[src/rtl/udc_bus_sequencer_pkg.sv]
`default_nettype none
// ============================================================================
//  Module   : udc_pkg
//  Purpose  : Shared register addresses, failure codes and sequencer states
//             for the up/down-counter bus sequencer.
//  Revision : 1.0  initial release
// ============================================================================
package udc_pkg;

    localparam logic [1:0] ADDR_PLR = 2'b00;
    localparam logic [1:0] ADDR_ULR = 2'b01;
    localparam logic [1:0] ADDR_LLR = 2'b10;
    localparam logic [1:0] ADDR_CCR = 2'b11;

    localparam int c_TIMER_W = 20;

    typedef enum logic [2:0] {
        FC_NONE     = 3'd0,
        FC_RANGE    = 3'd1,
        FC_READBACK = 3'd2,
        FC_COUNTER  = 3'd3,
        FC_TIMEOUT  = 3'd4
    } fail_code_t;

    typedef enum logic [3:0] {
        ST_IDLE      = 4'd0,
        ST_CHECK     = 4'd1,
        ST_WR_SETUP  = 4'd2,
        ST_WR_STROBE = 4'd3,
        ST_WR_HOLD   = 4'd4,
        ST_RD_STROBE = 4'd5,
        ST_RD_SAMPLE = 4'd6,
        ST_START     = 4'd7,
        ST_RUN       = 4'd8,
        ST_FAIL      = 4'd9
    } state_t;

endpackage
`default_nettype wire

[src/rtl/udc_bus_sequencer_if.sv]
`default_nettype none
// ============================================================================
//  Module   : udc_bus_sequencer_if
//  Purpose  : Register bus and run-control signals between the sequencer
//             (master) and the up/down counter (slave).
//  Revision : 1.0  initial release
// ============================================================================
interface udc_bus_sequencer_if;
    logic [7:0] bus_dout;
    logic       bus_oe;
    logic [7:0] bus_din;
    logic       ncs;
    logic       nrd;
    logic       nwr;
    logic [1:0] addr;
    logic       start_out;
    logic       ec_in;
    logic       err_in;

    modport master (
        output bus_dout, bus_oe, ncs, nrd, nwr, addr, start_out,
        input  bus_din, ec_in, err_in
    );

    modport slave (
        input  bus_dout, bus_oe, ncs, nrd, nwr, addr, start_out,
        output bus_din, ec_in, err_in
    );
endinterface
`default_nettype wire

[src/rtl/udc_bus_sequencer_timer.sv]
`default_nettype none
// ============================================================================
//  Module   : udc_bus_timer
//  Purpose  : Loadable down-counter with zero flag; saturates at zero.
//  Revision : 1.0  initial release
// ============================================================================
module udc_bus_timer #(
    parameter int WIDTH = 20
) (
    input  wire logic             clk,
    input  wire logic             reset,
    input  wire logic             i_load,
    input  wire logic             i_en,
    input  wire logic [WIDTH-1:0] i_load_val,
    output logic                  o_zero
);
    logic [WIDTH-1:0] r_count;

    always_ff @(posedge clk) begin
        if (reset) begin
            r_count <= '0;
        end else if (i_load) begin
            r_count <= i_load_val;
        end else if (i_en && (r_count != '0)) begin
            r_count <= r_count - 1'b1;
        end
    end

    assign o_zero = (r_count == '0);
endmodule
`default_nettype wire

[src/rtl/udc_bus_sequencer.sv]
`default_nettype none
// ============================================================================
//  Module   : udc_bus_sequencer
//  Purpose  : Range-checks a counter configuration, programs it over the
//             register bus (optional read-back), starts and supervises a run.
//  Revision : 1.0  initial release
// ============================================================================
module udc_bus_sequencer
    import udc_pkg::*;
#(
    parameter int unsigned WR_PULSE = 2,
    parameter int unsigned VERIFY   = 1,
    parameter int unsigned TIMEOUT  = 20'hFFFFF
) (
    input  wire logic       clk,
    input  wire logic       reset,
    input  wire logic [7:0] cfg_plr,
    input  wire logic [7:0] cfg_ulr,
    input  wire logic [7:0] cfg_llr,
    input  wire logic [7:0] cfg_ccr,
    input  wire logic       go,
    udc_bus_sequencer_if.master bus,
    output logic            busy,
    output logic            done,
    output logic            fail,
    output logic [2:0]      fail_code
);
    localparam logic [c_TIMER_W-1:0] c_WR_LOAD  = c_TIMER_W'(WR_PULSE - 1);
    localparam logic [c_TIMER_W-1:0] c_RUN_LOAD = c_TIMER_W'(TIMEOUT - 1);

    state_t               r_state;
    logic [1:0]           r_idx;
    logic [7:0]           r_reg [4];
    logic                 w_tmr_load;
    logic                 w_tmr_en;
    logic                 w_tmr_zero;
    logic [c_TIMER_W-1:0] w_tmr_val;
    logic [1:0]           w_idx_nxt;
    logic                 w_range_ok;
    logic                 w_rd_match;
    logic                 w_ccr_zero;

    assign w_idx_nxt  = r_idx + 2'd1;
    assign w_range_ok = (r_reg[ADDR_LLR] <= r_reg[ADDR_PLR]) && (r_reg[ADDR_PLR] <= r_reg[ADDR_ULR]);
    assign w_rd_match = (bus.bus_din == r_reg[r_idx]);
    assign w_ccr_zero = (r_reg[ADDR_CCR] == 8'd0);

    // One timer serves both the write strobe width and the run watchdog
    always_comb begin
        w_tmr_load = 1'b0;
        w_tmr_en   = 1'b0;
        w_tmr_val  = c_WR_LOAD;
        case (r_state)
            ST_WR_SETUP:          w_tmr_load = 1'b1;
            ST_START: begin
                w_tmr_load = 1'b1;
                w_tmr_val  = c_RUN_LOAD;
            end
            ST_WR_STROBE, ST_RUN: w_tmr_en = 1'b1;
            default:              ;
        endcase
    end

    udc_bus_timer #(.WIDTH(c_TIMER_W)) u_timer (
        .clk        (clk),
        .reset      (reset),
        .i_load     (w_tmr_load),
        .i_en       (w_tmr_en),
        .i_load_val (w_tmr_val),
        .o_zero     (w_tmr_zero)
    );

    // Outputs are registered together with the state they belong to
    always_ff @(posedge clk) begin
        if (reset) begin
            r_state       <= ST_IDLE;
            r_idx         <= 2'd0;
            r_reg         <= '{default: 8'd0};
            bus.ncs       <= 1'b1;
            bus.nrd       <= 1'b1;
            bus.nwr       <= 1'b1;
            bus.bus_oe    <= 1'b0;
            bus.bus_dout  <= 8'd0;
            bus.addr      <= 2'd0;
            bus.start_out <= 1'b0;
            busy          <= 1'b0;
            done          <= 1'b0;
            fail          <= 1'b0;
            fail_code     <= FC_NONE;
        end else begin
            done          <= 1'b0;
            fail          <= 1'b0;
            bus.start_out <= 1'b0;
            case (r_state)
                ST_IDLE: begin
                    if (go) begin
                        r_reg     <= '{cfg_plr, cfg_ulr, cfg_llr, cfg_ccr};
                        fail_code <= FC_NONE;
                        busy      <= 1'b1;
                        r_state   <= ST_CHECK;
                    end
                end
                ST_CHECK: begin
                    if (w_range_ok) begin
                        r_idx        <= 2'd0;
                        bus.ncs      <= 1'b0;
                        bus.addr     <= ADDR_PLR;
                        bus.bus_dout <= r_reg[ADDR_PLR];
                        bus.bus_oe   <= 1'b1;
                        r_state      <= ST_WR_SETUP;
                    end else begin
                        fail_code <= FC_RANGE;
                        fail      <= 1'b1;
                        r_state   <= ST_FAIL;
                    end
                end
                ST_WR_SETUP: begin
                    bus.nwr <= 1'b0;
                    r_state <= ST_WR_STROBE;
                end
                ST_WR_STROBE: begin
                    if (w_tmr_zero) begin
                        bus.nwr <= 1'b1;
                        r_state <= ST_WR_HOLD;
                    end
                end
                ST_WR_HOLD: begin
                    if (r_idx != 2'd3) begin
                        r_idx        <= w_idx_nxt;
                        bus.addr     <= w_idx_nxt;
                        bus.bus_dout <= r_reg[w_idx_nxt];
                        r_state      <= ST_WR_SETUP;
                    end else if (VERIFY != 0) begin
                        r_idx      <= 2'd0;
                        bus.addr   <= ADDR_PLR;
                        bus.bus_oe <= 1'b0;
                        bus.nrd    <= 1'b0;
                        r_state    <= ST_RD_STROBE;
                    end else begin
                        bus.bus_oe <= 1'b0;
                        if (w_ccr_zero) begin
                            bus.ncs <= 1'b1;
                            busy    <= 1'b0;
                            done    <= 1'b1;
                            r_state <= ST_IDLE;
                        end else begin
                            bus.start_out <= 1'b1;
                            r_state       <= ST_START;
                        end
                    end
                end
                ST_RD_STROBE: r_state <= ST_RD_SAMPLE;
                ST_RD_SAMPLE: begin
                    if (!w_rd_match) begin
                        fail_code <= FC_READBACK;
                        fail      <= 1'b1;
                        bus.ncs   <= 1'b1;
                        bus.nrd   <= 1'b1;
                        r_state   <= ST_FAIL;
                    end else if (r_idx != 2'd3) begin
                        r_idx    <= w_idx_nxt;
                        bus.addr <= w_idx_nxt;
                        r_state  <= ST_RD_STROBE;
                    end else begin
                        bus.nrd <= 1'b1;
                        // CCR of zero is a no-op on the counter, so no run is started
                        if (w_ccr_zero) begin
                            bus.ncs <= 1'b1;
                            busy    <= 1'b0;
                            done    <= 1'b1;
                            r_state <= ST_IDLE;
                        end else begin
                            bus.start_out <= 1'b1;
                            r_state       <= ST_START;
                        end
                    end
                end
                ST_START: r_state <= ST_RUN;
                ST_RUN: begin
                    if (bus.ec_in) begin
                        bus.ncs <= 1'b1;
                        busy    <= 1'b0;
                        done    <= 1'b1;
                        r_state <= ST_IDLE;
                    end else if (bus.err_in || w_tmr_zero) begin
                        fail_code <= bus.err_in ? FC_COUNTER : FC_TIMEOUT;
                        fail      <= 1'b1;
                        bus.ncs   <= 1'b1;
                        r_state   <= ST_FAIL;
                    end
                end
                ST_FAIL: begin
                    busy    <= 1'b0;
                    r_state <= ST_IDLE;
                end
                default: r_state <= ST_IDLE;
            endcase
        end
    end
endmodule
`default_nettype wire

[src/flat_wrapper.sv]
// flat-port wrapper written by rule: the top's interface ports become plain ports
module udc_bus_sequencer_flat import udc_pkg::*;
#(
    parameter int unsigned WR_PULSE = 2,
    parameter int unsigned VERIFY   = 1,
    parameter int unsigned TIMEOUT  = 20'hFFFFF
)
  (clk, reset, cfg_plr, cfg_ulr, cfg_llr, cfg_ccr, go, busy, done, fail, fail_code, bus_bus_dout, bus_bus_oe, bus_ncs, bus_nrd, bus_nwr, bus_addr, bus_start_out, bus_bus_din, bus_ec_in, bus_err_in);
  udc_bus_sequencer_if bus_i ();
  input  wire logic clk;
  input  wire logic reset;
  input  wire logic [7:0] cfg_plr;
  input  wire logic [7:0] cfg_ulr;
  input  wire logic [7:0] cfg_llr;
  input  wire logic [7:0] cfg_ccr;
  input  wire logic go;
  output logic busy;
  output logic done;
  output logic fail;
  output logic [2:0] fail_code;
  output wire logic [$bits(bus_i.bus_dout)-1:0] bus_bus_dout;
  output wire logic [$bits(bus_i.bus_oe)-1:0] bus_bus_oe;
  output wire logic [$bits(bus_i.ncs)-1:0] bus_ncs;
  output wire logic [$bits(bus_i.nrd)-1:0] bus_nrd;
  output wire logic [$bits(bus_i.nwr)-1:0] bus_nwr;
  output wire logic [$bits(bus_i.addr)-1:0] bus_addr;
  output wire logic [$bits(bus_i.start_out)-1:0] bus_start_out;
  input wire logic [$bits(bus_i.bus_din)-1:0] bus_bus_din;
  input wire logic [$bits(bus_i.ec_in)-1:0] bus_ec_in;
  input wire logic [$bits(bus_i.err_in)-1:0] bus_err_in;
  assign bus_bus_dout = bus_i.bus_dout;
  assign bus_bus_oe = bus_i.bus_oe;
  assign bus_ncs = bus_i.ncs;
  assign bus_nrd = bus_i.nrd;
  assign bus_nwr = bus_i.nwr;
  assign bus_addr = bus_i.addr;
  assign bus_start_out = bus_i.start_out;
  assign bus_i.bus_din = bus_bus_din;
  assign bus_i.ec_in = bus_ec_in;
  assign bus_i.err_in = bus_err_in;
  udc_bus_sequencer #(.WR_PULSE(WR_PULSE), .VERIFY(VERIFY), .TIMEOUT(TIMEOUT)) u_core (.clk(clk), .reset(reset), .cfg_plr(cfg_plr), .cfg_ulr(cfg_ulr), .cfg_llr(cfg_llr), .cfg_ccr(cfg_ccr), .go(go), .bus(bus_i), .busy(busy), .done(done), .fail(fail), .fail_code(fail_code));
endmodule
[config.mk]
export PLATFORM = ihp-sg13g2
export DESIGN_NAME = udc_bus_sequencer_flat
export DESIGN_NICKNAME = d
export VERILOG_FILES = /design/src/rtl/udc_bus_sequencer_pkg.sv /design/src/rtl/udc_bus_sequencer_if.sv /design/src/rtl/udc_bus_sequencer_timer.sv /design/src/rtl/udc_bus_sequencer.sv /design/src/flat_wrapper.sv
export SDC_FILE = /design/constraint.sdc
export NUM_CORES = 1
export LEC_CHECK = 0
export BUFFER_PORTS_ARGS = -buffer_cell sg13g2_buf_2
export CAP_MARGIN = 20
export CORE_MARGIN = 35
export CORE_UTILIZATION = 50
export CTS_CLUSTER_DIAMETER = 50
export CTS_CLUSTER_SIZE = 7
export DETAILED_ROUTE_END_ITERATION = 12
export PLACE_DENSITY = 0.71
export SLEW_MARGIN = 15
export SYNTH_ARGS = -nofsm -noshare
export SYNTH_HDL_FRONTEND = slang
export SYNTH_SLANG_ARGS = --single-unit
[constraint.sdc]
create_clock -name clk -period 4.8 [get_ports clk]
set_input_delay 1.44 -clock clk [delete_from_list [all_inputs] [get_ports clk]]
set_output_delay 1.44 -clock clk [all_outputs]
set_load 0.01 [all_outputs]
== After elaboration in Yosys (flattened, before gate mapping) ==
Index checks and enable logic that the tools add are counted.
W data, S select, Z words.

* Add/sub/neg operators: 2
* Bitwise gates (word level): 4
* Equal/unequal tests: 28
* Magnitude comparators: 4
* Muxes and demuxes: 68
* Reduce and logical (&&, ||, !) cells: 28

{| class="wikitable"
|+ Operators with widths
! kind !! count
|-
| $mux W20 || 3
|-
| $mux W8 || 6
|-
| $pmux W4 S9 || 1
|-
| $bmux W8 S2 || 2
|-
| $mux W4 || 7
|-
| $mux W1 || 27
|-
| $mux W3 || 8
|-
| $logic_not A20 Y1 || 1
|-
| $reduce_bool A20 Y1 || 1
|-
| $sub A20 B1 Y20 const B || 1
|-
| $eq A4 B3 Y1 const B || 4
|-
| $le A8 B8 Y1 || 2
|-
| $ne A2 B2 Y1 const B || 8
|-
| $pmux W8 S2 || 1
|-
| $ne A2 B1 Y1 const B || 7
|-
| $pmux W3 S4 || 1
|-
| $reduce_and A3 Y1 || 4
|-
| $reduce_and A6 Y1 || 2
|-
| $eq A4 B2 Y1 const B || 2
|-
| $eq A4 B4 Y1 const B || 2
|-
| $eq A8 B8 Y1 || 1
|-
| $logic_not A8 Y1 || 1
|-
| $mux W2 || 4
|-
| $pmux W1 S2 || 4
|-
| other kinds (21) || 34
|}

* Register bits after elaboration: 77

== Longest topological paths before layout ==
Gate-level depths: netlist (run 1).

* Depth in word-level cells: 7
* Gate-level depth with buffers: 11
* Gate-level depth less buffers: 8

== Cells and area by module ==
Synthesis (run 1) repeated with hierarchy kept, for this count alone.

* Cell total of the unflattened synthesis: 637
* Area total of the unflattened synthesis: 9382.0 µm²

{| class="wikitable"
|+ Modules (own cells, without submodules)
! module !! cells each !! area an instance (µm²) !! sequential area each (µm²) !! times used
|-
| udc_bus_sequencer || 483 || 7099.4 || 2792.4 || 1
|-
| udc_bus_timer || 154 || 2282.5 || 979.8 || 1
|}

== Worst setup path before layout (run 1) ==
OpenSTA, ideal clock, no wires.

* Kind: input-to-reg
* Start point: input port bus_bus_din[5]
* End point: register u_core.r_idx[1]
* Arrival: 2.268 ns
* Setup slack: 2.406 ns
* Buffers on the path: 0
* Required time: 4.674 ns
* Cell stages on the path: 7
* Cell sequence: xnor2_1 > nand4_1 > nor3_2 > a21o_1 > inv_1 > or4_1 > a21oi_1

* Word-level cells in the longest chain between the ends: 3

{| class="wikitable"
|+ Ends and longest elaborated chain
! what !! RTL line !! source
|-
| from (decl) || flat_wrapper.sv:28 || <nowiki>input wire logic [$bits(bus_i.bus_din)-1:0] bus_bus_din;</nowiki>
|-
| $eq A8 B8 Y1 || udc_bus_sequencer.sv:45 || <nowiki>assign w_rd_match = (bus.bus_din == r_reg[r_idx]);</nowiki>
|-
| $ne A2 B1 Y1 (no line) || n/a ||
|-
| $reduce_and A4 Y1 (no line) || n/a ||
|-
| to (signal assigned) || udc_bus_sequencer.sv:129 || <nowiki>r_idx <= w_idx_nxt;</nowiki>
|-
| to (signal assigned) || udc_bus_sequencer.sv:161 || <nowiki>r_idx <= w_idx_nxt;</nowiki>
|-
| to (decl) || udc_bus_sequencer.sv:32 || <nowiki>logic [1:0] r_idx;</nowiki>
|}

No other way between the ends.
A chain may end at the register's enable or synchronous reset.

== Worst setup path in the final report (run 1) ==
* Start point: input port bus_bus_din[2]
* End point: register u_core.r_idx[1]

Same word-level chain as after synthesis.

==> results of run 1 <==
[path summary, 6_finish.rpt]
kind | from | to | depth (start not counted)
max reg2reg | u_core.r_idx[1] | u_core.r_idx[1] | 11
min reg2reg | u_core.fail_code[0] | u_core.fail_code[0] | 2
max | bus_bus_din[2] | u_core.r_idx[1] | 8
min | u_core.fail_code[0] | u_core.fail_code[0] | 2
[final cells by class]
| class | instances | area (µm²) |
|---|---|---|
| Clock buffer | 17 | 392 |
| Sequential cell | 77 | 3770 |
| Clock inverter | 3 | 16.3 |
| Multi-Input combinational cell | 458 | 4530 |
| Timing Repair Buffer | 112 | 931 |
| Fill cell | 961 | 6800 |
| Tie cell | 77 | 559 |
| Inverter | 38 | 207 |
[metal layers]
metal / vias to the layer above / GRT usage / part of all wire
Metal5: - / 0 / 0.0014
Metal4: 5 / 0.000620 / 0.047
Metal3: 174 / 0.100 / 0.44
Metal2: 2128 / 0.154 / 0.51
Metal1: 2436 / - / -
[cell families (layout without fill, tap and decap cells)]
| kind of cell | count (synthesis) | count (layout) | synth area share |
|---|---|---|---|
| other cells | 1 | 77 | 0.000803 |
| compound gates | 168 | 168 | 0.186 |
| xor+xnor | 22 | 22 | 0.0353 |
| buf+inv | 90 | 170 | 0.0801 |
| flops | 77 | 77 | 0.417 |
| mux | 9 | 9 | 0.0357 |
| simple gates | 259 | 259 | 0.244 |
[layout by cell type, fill, tap and decap left out, types with 2 or more instances in the layout]
cell | Yosys | final
nand2_1 | 109 | 109
dfrbpq_1 | 77 | 77
tiehi | 1 | 77
a21oi_1 | 75 | 75
buf_2 | 13 | 65
o21ai_1 | 57 | 57
buf_1 | 31 | 47
inv_1 | 38 | 41
nor2_1 | 35 | 35
a221oi_1 | 22 | 22
nor2b_1 | 21 | 21
nand2b_1 | 19 | 19
nor3_1 | 17 | 17
buf_8 | 3 | 16
xnor2_1 | 13 | 13
nand3_1 | 12 | 12
and2_1 | 12 | 12
xor2_1 | 9 | 9
mux4_1 | 8 | 8
a22oi_1 | 8 | 8
nor4_1 | 7 | 7
nand4_1 | 4 | 4
a21o_1 | 4 | 4
or4_1 | 3 | 3
nor3_2 | 3 | 3
or3_1 | 2 | 2
or2_1 | 2 | 2
and4_1 | 2 | 2
nand2_2 | 2 | 2
nor2_2 | 2 | 2
and3_1 | 2 | 2
nand3b_1 | 2 | 2
[metrics by stage]
stage / utilization / total power, mW / std cells / hold WS, ns / setup slack (ns)
2_1_floorplan: - / 2.04 / 702 / 0.274 / 2.41
3_3_place_gp: 0.581 / 2.22 / 762 / 0.295 / 2.23
3_5_place_dp: 0.581 / 2.26 / 762 / 0.298 / 2.19
4_1_cts: 0.605 / 2.69 / 782 / 0.308 / 2.55
5_1_grt: 0.605 / 2.86 / 782 / 0.327 / 2.46
6_report: 0.605 / 2.69 / 782 / 0.304 / 2.52
[worst reg2reg max path: cells and delay by family (launching register included)]
kind                   cells  stage delay, ns
AND/OR/NAND/NOR            3            0.60
buffers and inverters      4            0.65
XOR/XNOR                   1            0.08
multiplexers               1            0.20
AO/OA/AOI/OAI              2            0.25
flip-flops                 1            0.24
[power by group through the flow]
stage | logic [mW] | clock network, mW | registers, mW
detailed placement | 1.04 | 0 | 1.22
finish | 1.06 | 0.426 | 1.21
global route | 1.17 | 0.461 | 1.23
CTS | 1.05 | 0.438 | 1.21
global placement | 1.01 | 0 | 1.21
floorplan | 0.862 | 0 | 1.18
==> impl_metrics.csv, run 1 <==
group,metric,value,unit
status,status,"finished with violations",
status,violations,"max-fanout violations",
drt,drc,0,
sta,fin_worst_skew,0.00455,ns
hold_path,hold_class,"reg -> reg",
floorplanning,nWellTaps,0,
drt,drtIter0Drc,354,
drt,wl_per_cell,25.0,µm
cts,root_buffer,"buf_4",
setup_path,ff2ff_setup_slack,2.67,ns
setup_path,crit_path_max_fanout,5,
placed_design,placed_cell_area,10000,µm²
cts,h-tree-depth,4,
power,power_leakage,464,nW
yosys,synth-seq-cells,77,
cts,clkSlewWorstSetupHoldPaths,0.03,ns
layout,syn2layout_area_growth,15.2,%
cts,cts-buffers-inserted,17,
drt,vias,4743,
power,switching_share,0.342,
cts,hold_buffers,0,
layout,nets,826,
setup_path,endpoint_kind,"flip-flop",
setup_path,cp.buffers_inverters,2,
drt,vias_per_cell,6.07,
placed_design,dp_hpwl,15700,µm
yosys,synth_cells,626,
floorplanning,die_h,204,µm
yosys,synthTopCellsByCount,"109 x nand2_1, 77 x dfrbpq_1, 75 x a21oi_1",
sta,finalCritPeriodShare,0.475,
sta,period_minus_slack,2.28,ns
cts,cts.sinks,77,
cts,cts.path.max_buffers,2,
global_routing,grt_usage,0.0624,
global_routing,overflow,0,
sta,fmax,0.438,GHz
global_routing,grt_pass1_wl,30700,µm
global_routing,grt_pass1_vias,4654,
drt,wirelength,19600,µm
cts,cts_tree,"done",
yosys,ys_top_cells_by_area,"dfrbpq_1 42%, nand2_1 8.8%, a21oi_1 7.5%",
drt,ant_nets,0,
job,drv_cap,0,
setup_path,critical_path_required,5.00,ns
cts,cts-resized-gates,0,
global_routing,grt_max_degree,17,
setup_path,start_kind,"input port",
setup_path,crit_arrival,2.48,ns
layout,final_layout_size_suffix_gt1_frac,0.120,
yosys,yosysMostFrequentCell,"nand2_1",
layout,largest_reg_flops,32,
floorplanning,ios,66,
power,p_comb_frac,0.393,
floorplanning,fp.coreArea,17200,µm²
yosys,yosysSeqAreaShare,0.417,
setup_path,crit_chain,"buf_2, xnor2_1, nand4_1, nor3_2, a21o_1, inv_1, or4_1, a21oi_1",
sta,rsz0062_at_grt,"no",
drt,wl_metal3,8680,µm
sta,hold_viol,0,
yosys,netlist_area,9040,µm²
sta,maxSlewViolCount,0,
yosys,synth-main-ff-cell,"dfrbpq_1",
power,vdd_drop_max,9.07,mV
power,pwr_density_cell,259,nW/µm²
sta,drv_fanout,1,
floorplanning,initial_core_util,0.525,
setup_path,worst-setup-path-type,"in -> reg",
power,p_seq_frac,0.449,
sta,fin_setup_tns,0,ns
placed_design,portBuffers,65,
power,power.switching,0.922,mW
setup_path,critical-path-max-stage-delay,0.21,ns
sta,setup_viol,0,
yosys,netlist-cell-type-count,40,
layout,final_area,10400,µm²
yosys,avgSynthCellArea,14.4,µm²
floorplanning,rows,34,
layout,num_antenna_cells,0,
floorplanning,die_area,41800,µm²
floorplanning,fp.dieW,204,µm
sta,slew_headroom,0.859,
setup_path,cpMaxStageDelayCell,"nor3_2",
yosys,yosysWarnings,1,
drt,wl_metal2,9930,µm
yosys,synth_largest_area_cell,"dfrbpq_1",
setup_path,critPathTopFamily,"simple AND/OR/NAND/NOR gates",
drt,dr_wl_metal4,917,µm
sta,tightest_slew,0.354,ns
cts,postCtsSetupRepairBufs,0,
global_routing,antenna_found_initial,0,
drt,dr.pass1.iters,4,
power,internal-power,1.77,mW
yosys,yosysTopAreaCellShare,0.417,
placed_design,gp_congestion,0.514,
power,p_clk_frac,0.158,
cts,clk_latency,0.33,ns
Power figures use the tool's default switching activity.
==> run 2, diff against run 1 <==
--- a/config.mk
+++ b/config.mk
@@ -5,6 +5,7 @@
 export SDC_FILE = /design/constraint.sdc
 export NUM_CORES = 1
 export LEC_CHECK = 0
+export ABC_AREA = 1
 export BUFFER_PORTS_ARGS = -buffer_cell sg13g2_buf_2
 export CAP_MARGIN = 20
 export CORE_MARGIN = 35
@@ -12,7 +13,7 @@
 export CTS_CLUSTER_DIAMETER = 50
 export CTS_CLUSTER_SIZE = 7
 export DETAILED_ROUTE_END_ITERATION = 12
-export PLACE_DENSITY = 0.71
+export PLACE_DENSITY = 0.74
 export SLEW_MARGIN = 15
 export SYNTH_ARGS = -nofsm -noshare
 export SYNTH_HDL_FRONTEND = slang
==> constraint.sdc (replaced) <==
create_clock -name clk -period 2 [get_ports clk]
set_input_delay 0.6 -clock clk [delete_from_list [all_inputs] [get_ports clk]]
set_output_delay 0.6 -clock clk [all_outputs]
set_load 0.01 [all_outputs]
==> run 2 against run 1 <==
The run still ends with max-fanout violations unresolved. Via count rose by 5.4%. Non-clock buffer count rose by 9. Die area fell by 0.54%. Sequential power rose to 2.5 times the previous value. Synthesized area fell by 0.82%. Sequential cell count did not move. Combinational power rose by 140%. Design area rose by 1.4%. Clock skew rose by 0.0012 ns. Global-route usage rose by 0.27 points. Cell count rose by 12%. Critical endpoint is now u_core.fail_code[1]. Largest power group unchanged. Highest routed layer is now Metal4.
==> impl_metrics.csv, run 2 <==
group,metric,value,unit
yosys,yosysMostFrequentCell,"nand2_1",
cts,cts-resized-gates,0,
yosys,netlist-cell-type-count,30,
yosys,yosysTopAreaCellShare,0.421,
setup_path,critical-path-max-stage-delay,0.21,ns
cts,cts.sinks,77,
sta,fmax,0.548,GHz
setup_path,cp.buffers_inverters,1,
yosys,synth-main-ff-cell,"dfrbpq_1",
setup_path,start_kind,"flip-flop",
global_routing,grt_pass1_vias,5029,
power,vdd_drop_max,10.1,mV
sta,finalCritPeriodShare,0.912,
sta,drv_fanout,1,
setup_path,cpMaxStageDelayCell,"dfrbpq_1",
layout,syn2layout_area_growth,17.8,%
power,power.switching,2.30,mW
global_routing,grt_usage,0.0652,
drt,vias_per_cell,5.73,
sta,period_minus_slack,1.82,ns
sta,rsz0062_at_grt,"no",
sta,setup_viol,0,
layout,nets,916,
cts,cts_tree,"done",
placed_design,portBuffers,65,
setup_path,crit_arrival,2.03,ns
placed_design,gp_congestion,0.523,
floorplanning,fp.coreArea,17100,µm²
yosys,synth-seq-cells,77,
drt,dr.pass1.iters,4,
hold_path,hold_class,"reg -> reg",
setup_path,endpoint_kind,"flip-flop",
sta,fin_worst_skew,0.00575,ns
power,p_comb_frac,0.388,
yosys,synth_xor_area_frac,0.0243,
power,p_clk_frac,0.153,
layout,fin_util,0.615,
layout,final_layout_size_suffix_gt1_frac,0.111,
placed_design,dp_hpwl,17100,µm
floorplanning,rows,34,
drt,vias,4998,
layout,largest_reg_flops,32,
drt,drtIter0Drc,231,
yosys,yosysWarnings,1,
setup_path,worst-setup-path-type,"reg -> reg",
floorplanning,initial_core_util,0.523,
setup_path,critical_path_required,2.21,ns
layout,num_antenna_cells,0,
drt,wirelength,20600,µm
sta,fin_ws,0.176,ns
drt,drc,0,
yosys,synth_largest_area_cell,"dfrbpq_1",
yosys,synth_comb_area_leader,"simple AND/OR/NAND/NOR gates",
power,internal-power,4.37,mW
layout,final_common_cell,"nand2_1",
setup_path,critPathTopFamily,"simple AND/OR/NAND/NOR gates",
global_routing,overflow,0,
status,status,"finished with violations",
global_routing,grt_pass1_wl,31900,µm
yosys,synthTopCellsByCount,"126 x nand2_1, 99 x o21ai_1, 89 x a21oi_1",
cts,hold_buffers,0,
placed_design,place_inst,850,
layout,final_cells,872,
cts,h-tree-depth,4,
drt,ant_nets,0,
drt,wl_per_cell,23.6,µm
floorplanning,fp.dieW,204,µm
setup_path,crit_path_max_fanout,6,
cts,cts.path.max_buffers,2,
sta,tightest_slew,0.312,ns
power,p_total,6.67,mW
floorplanning,die_h,204,µm
global_routing,grt_max_degree,17,
power,p_seq_frac,0.459,
power,power_leakage,456,nW
setup_path,worst_path_most_repeated_cell,"nand3_1",
floorplanning,nWellTaps,0,
cts,clk_latency,0.33,ns
sta,slew_headroom,0.875,
layout,layout_common_cells,"126 x nand2_1, 99 x o21ai_1, 89 x a21oi_1",
yosys,synth-simple-area-share,0.252,
placed_design,post-place-ws,0.197,ns
status,violations,"max-fanout violations",
global_routing,antenna_found_initial,0,
power,pwr_density_cell,632,nW/µm²
sta,fin_setup_tns,0,ns
cts,root_buffer,"buf_4",
sta,maxSlewViolCount,0,
cts,cts-buffers-inserted,17,
cts,clkSlewWorstSetupHoldPaths,0.04,ns
yosys,synth_compound_area_frac,0.209,
floorplanning,die_area,41600,µm²
yosys,yosysSeqAreaShare,0.421,
sta,hold_viol,0,
yosys,synthMuxAreaShare,0,
yosys,ys_top_cells_by_area,"dfrbpq_1 42%, nand2_1 10%, o21ai_1 10%",
floorplanning,ios,66,
setup_path,crit_chain,"nor2_2, nand3_1, nor2_2, nand3_1, nor3_2, nand3_1, buf_1, nand2_2, nand4_1, nand2b_1, nand2_1, nor2b_1",
yosys,netlist_area,8960,µm²
yosys,synth_cells,692,
power,switching_share,0.345,
yosys,avgSynthCellArea,12.9,µm²
job,drv_cap,0,
## run 2: cell count changes after synthesis, sizes merged, moves of 8 or more
cell and change:
inv +39, nand3 +23, xor2 -8, nand2 +17
nand2b -8, buf -15, mux4 -8, nor2b -13
a221oi -22, and2 -10, o21ai +42, a21oi +13
nor2 +39, nor3 -14
## run 2: repair_timing
item                       in CTS  in global routing
hold endpoints to repair        0                  0
setup endpoints to repair       0                  3
setup buffers                   0                  2
## run 2: power by group through the flow
stage / sequential, mW / combinational (mW) / clock, mW
2_1_floorplan: 2.97 / 1.97 / 0
3_3_place_gp: 3.07 / 2.46 / 0
3_5_place_dp: 3.08 / 2.54 / 0
4_1_cts: 3.06 / 2.55 / 1.04
5_1_grt: 3.10 / 2.89 / 1.10
6_report: 3.06 / 2.59 / 1.02
## run 2: cell families (layout without fill, tap and decap cells)
kind of cell    count (synthesis)  in the layout
compound gates                203            203
simple gates                  282            282
xor+xnor                       15             15
flops                          77             77
buf+inv                       114            218
other cells                     1             77
## run 2: routing by layer
layer	up-vias	global-route usage	wire length [µm]
Metal1	2617	-	-
Metal2	2208	0.148	9530
Metal3	173	0.114	9960
Metal4	0	0.00176	1120
Metal5	-	0	0
## run 2: stage by stage
| stage | instance area (µm²) | hold slack (ns) |
|---|---|---|
| 2_1_floorplan | 9510 | 0.290 |
| 3_3_place_gp | 10100 | 0.282 |
| 3_5_place_dp | 10100 | 0.284 |
| 4_1_cts | 10500 | 0.295 |
| 5_1_grt | 10600 | 0.322 |
| 6_report | 10600 | 0.291 |
## run 2: final cells by class
| class | instances | area [µm²] |
|---|---|---|
| multi-input combinational | 500 | 4350 |
| sequential | 77 | 3770 |
| timing repair buffer | 121 | 1030 |
| clock buffer | 17 | 392 |
| clock inverter | 3 | 16.3 |
| fill | 969 | 6600 |
| tie | 77 | 559 |
| inverter | 77 | 435 |
## run 2: worst paths after layout
check,startpoint,end,slack (ns),depth (start not counted)
max,u_core.u_timer.r_count[0],u_core.fail_code[1],0.18,12
min,u_core.fail_code[2],u_core.fail_code[2],0.29,2
max reg2reg,u_core.u_timer.r_count[0],u_core.fail_code[1],0.18,12
min reg2reg,u_core.fail_code[2],u_core.fail_code[2],0.29,2
## run 2: worst register-to-register path: cells and delay by family (launching register included)
family / cells / stage delay [ns]
buffers and inverters: 1 / 0.16
AND/OR/NAND/NOR: 11 / 1.32
flip-flops: 1 / 0.21
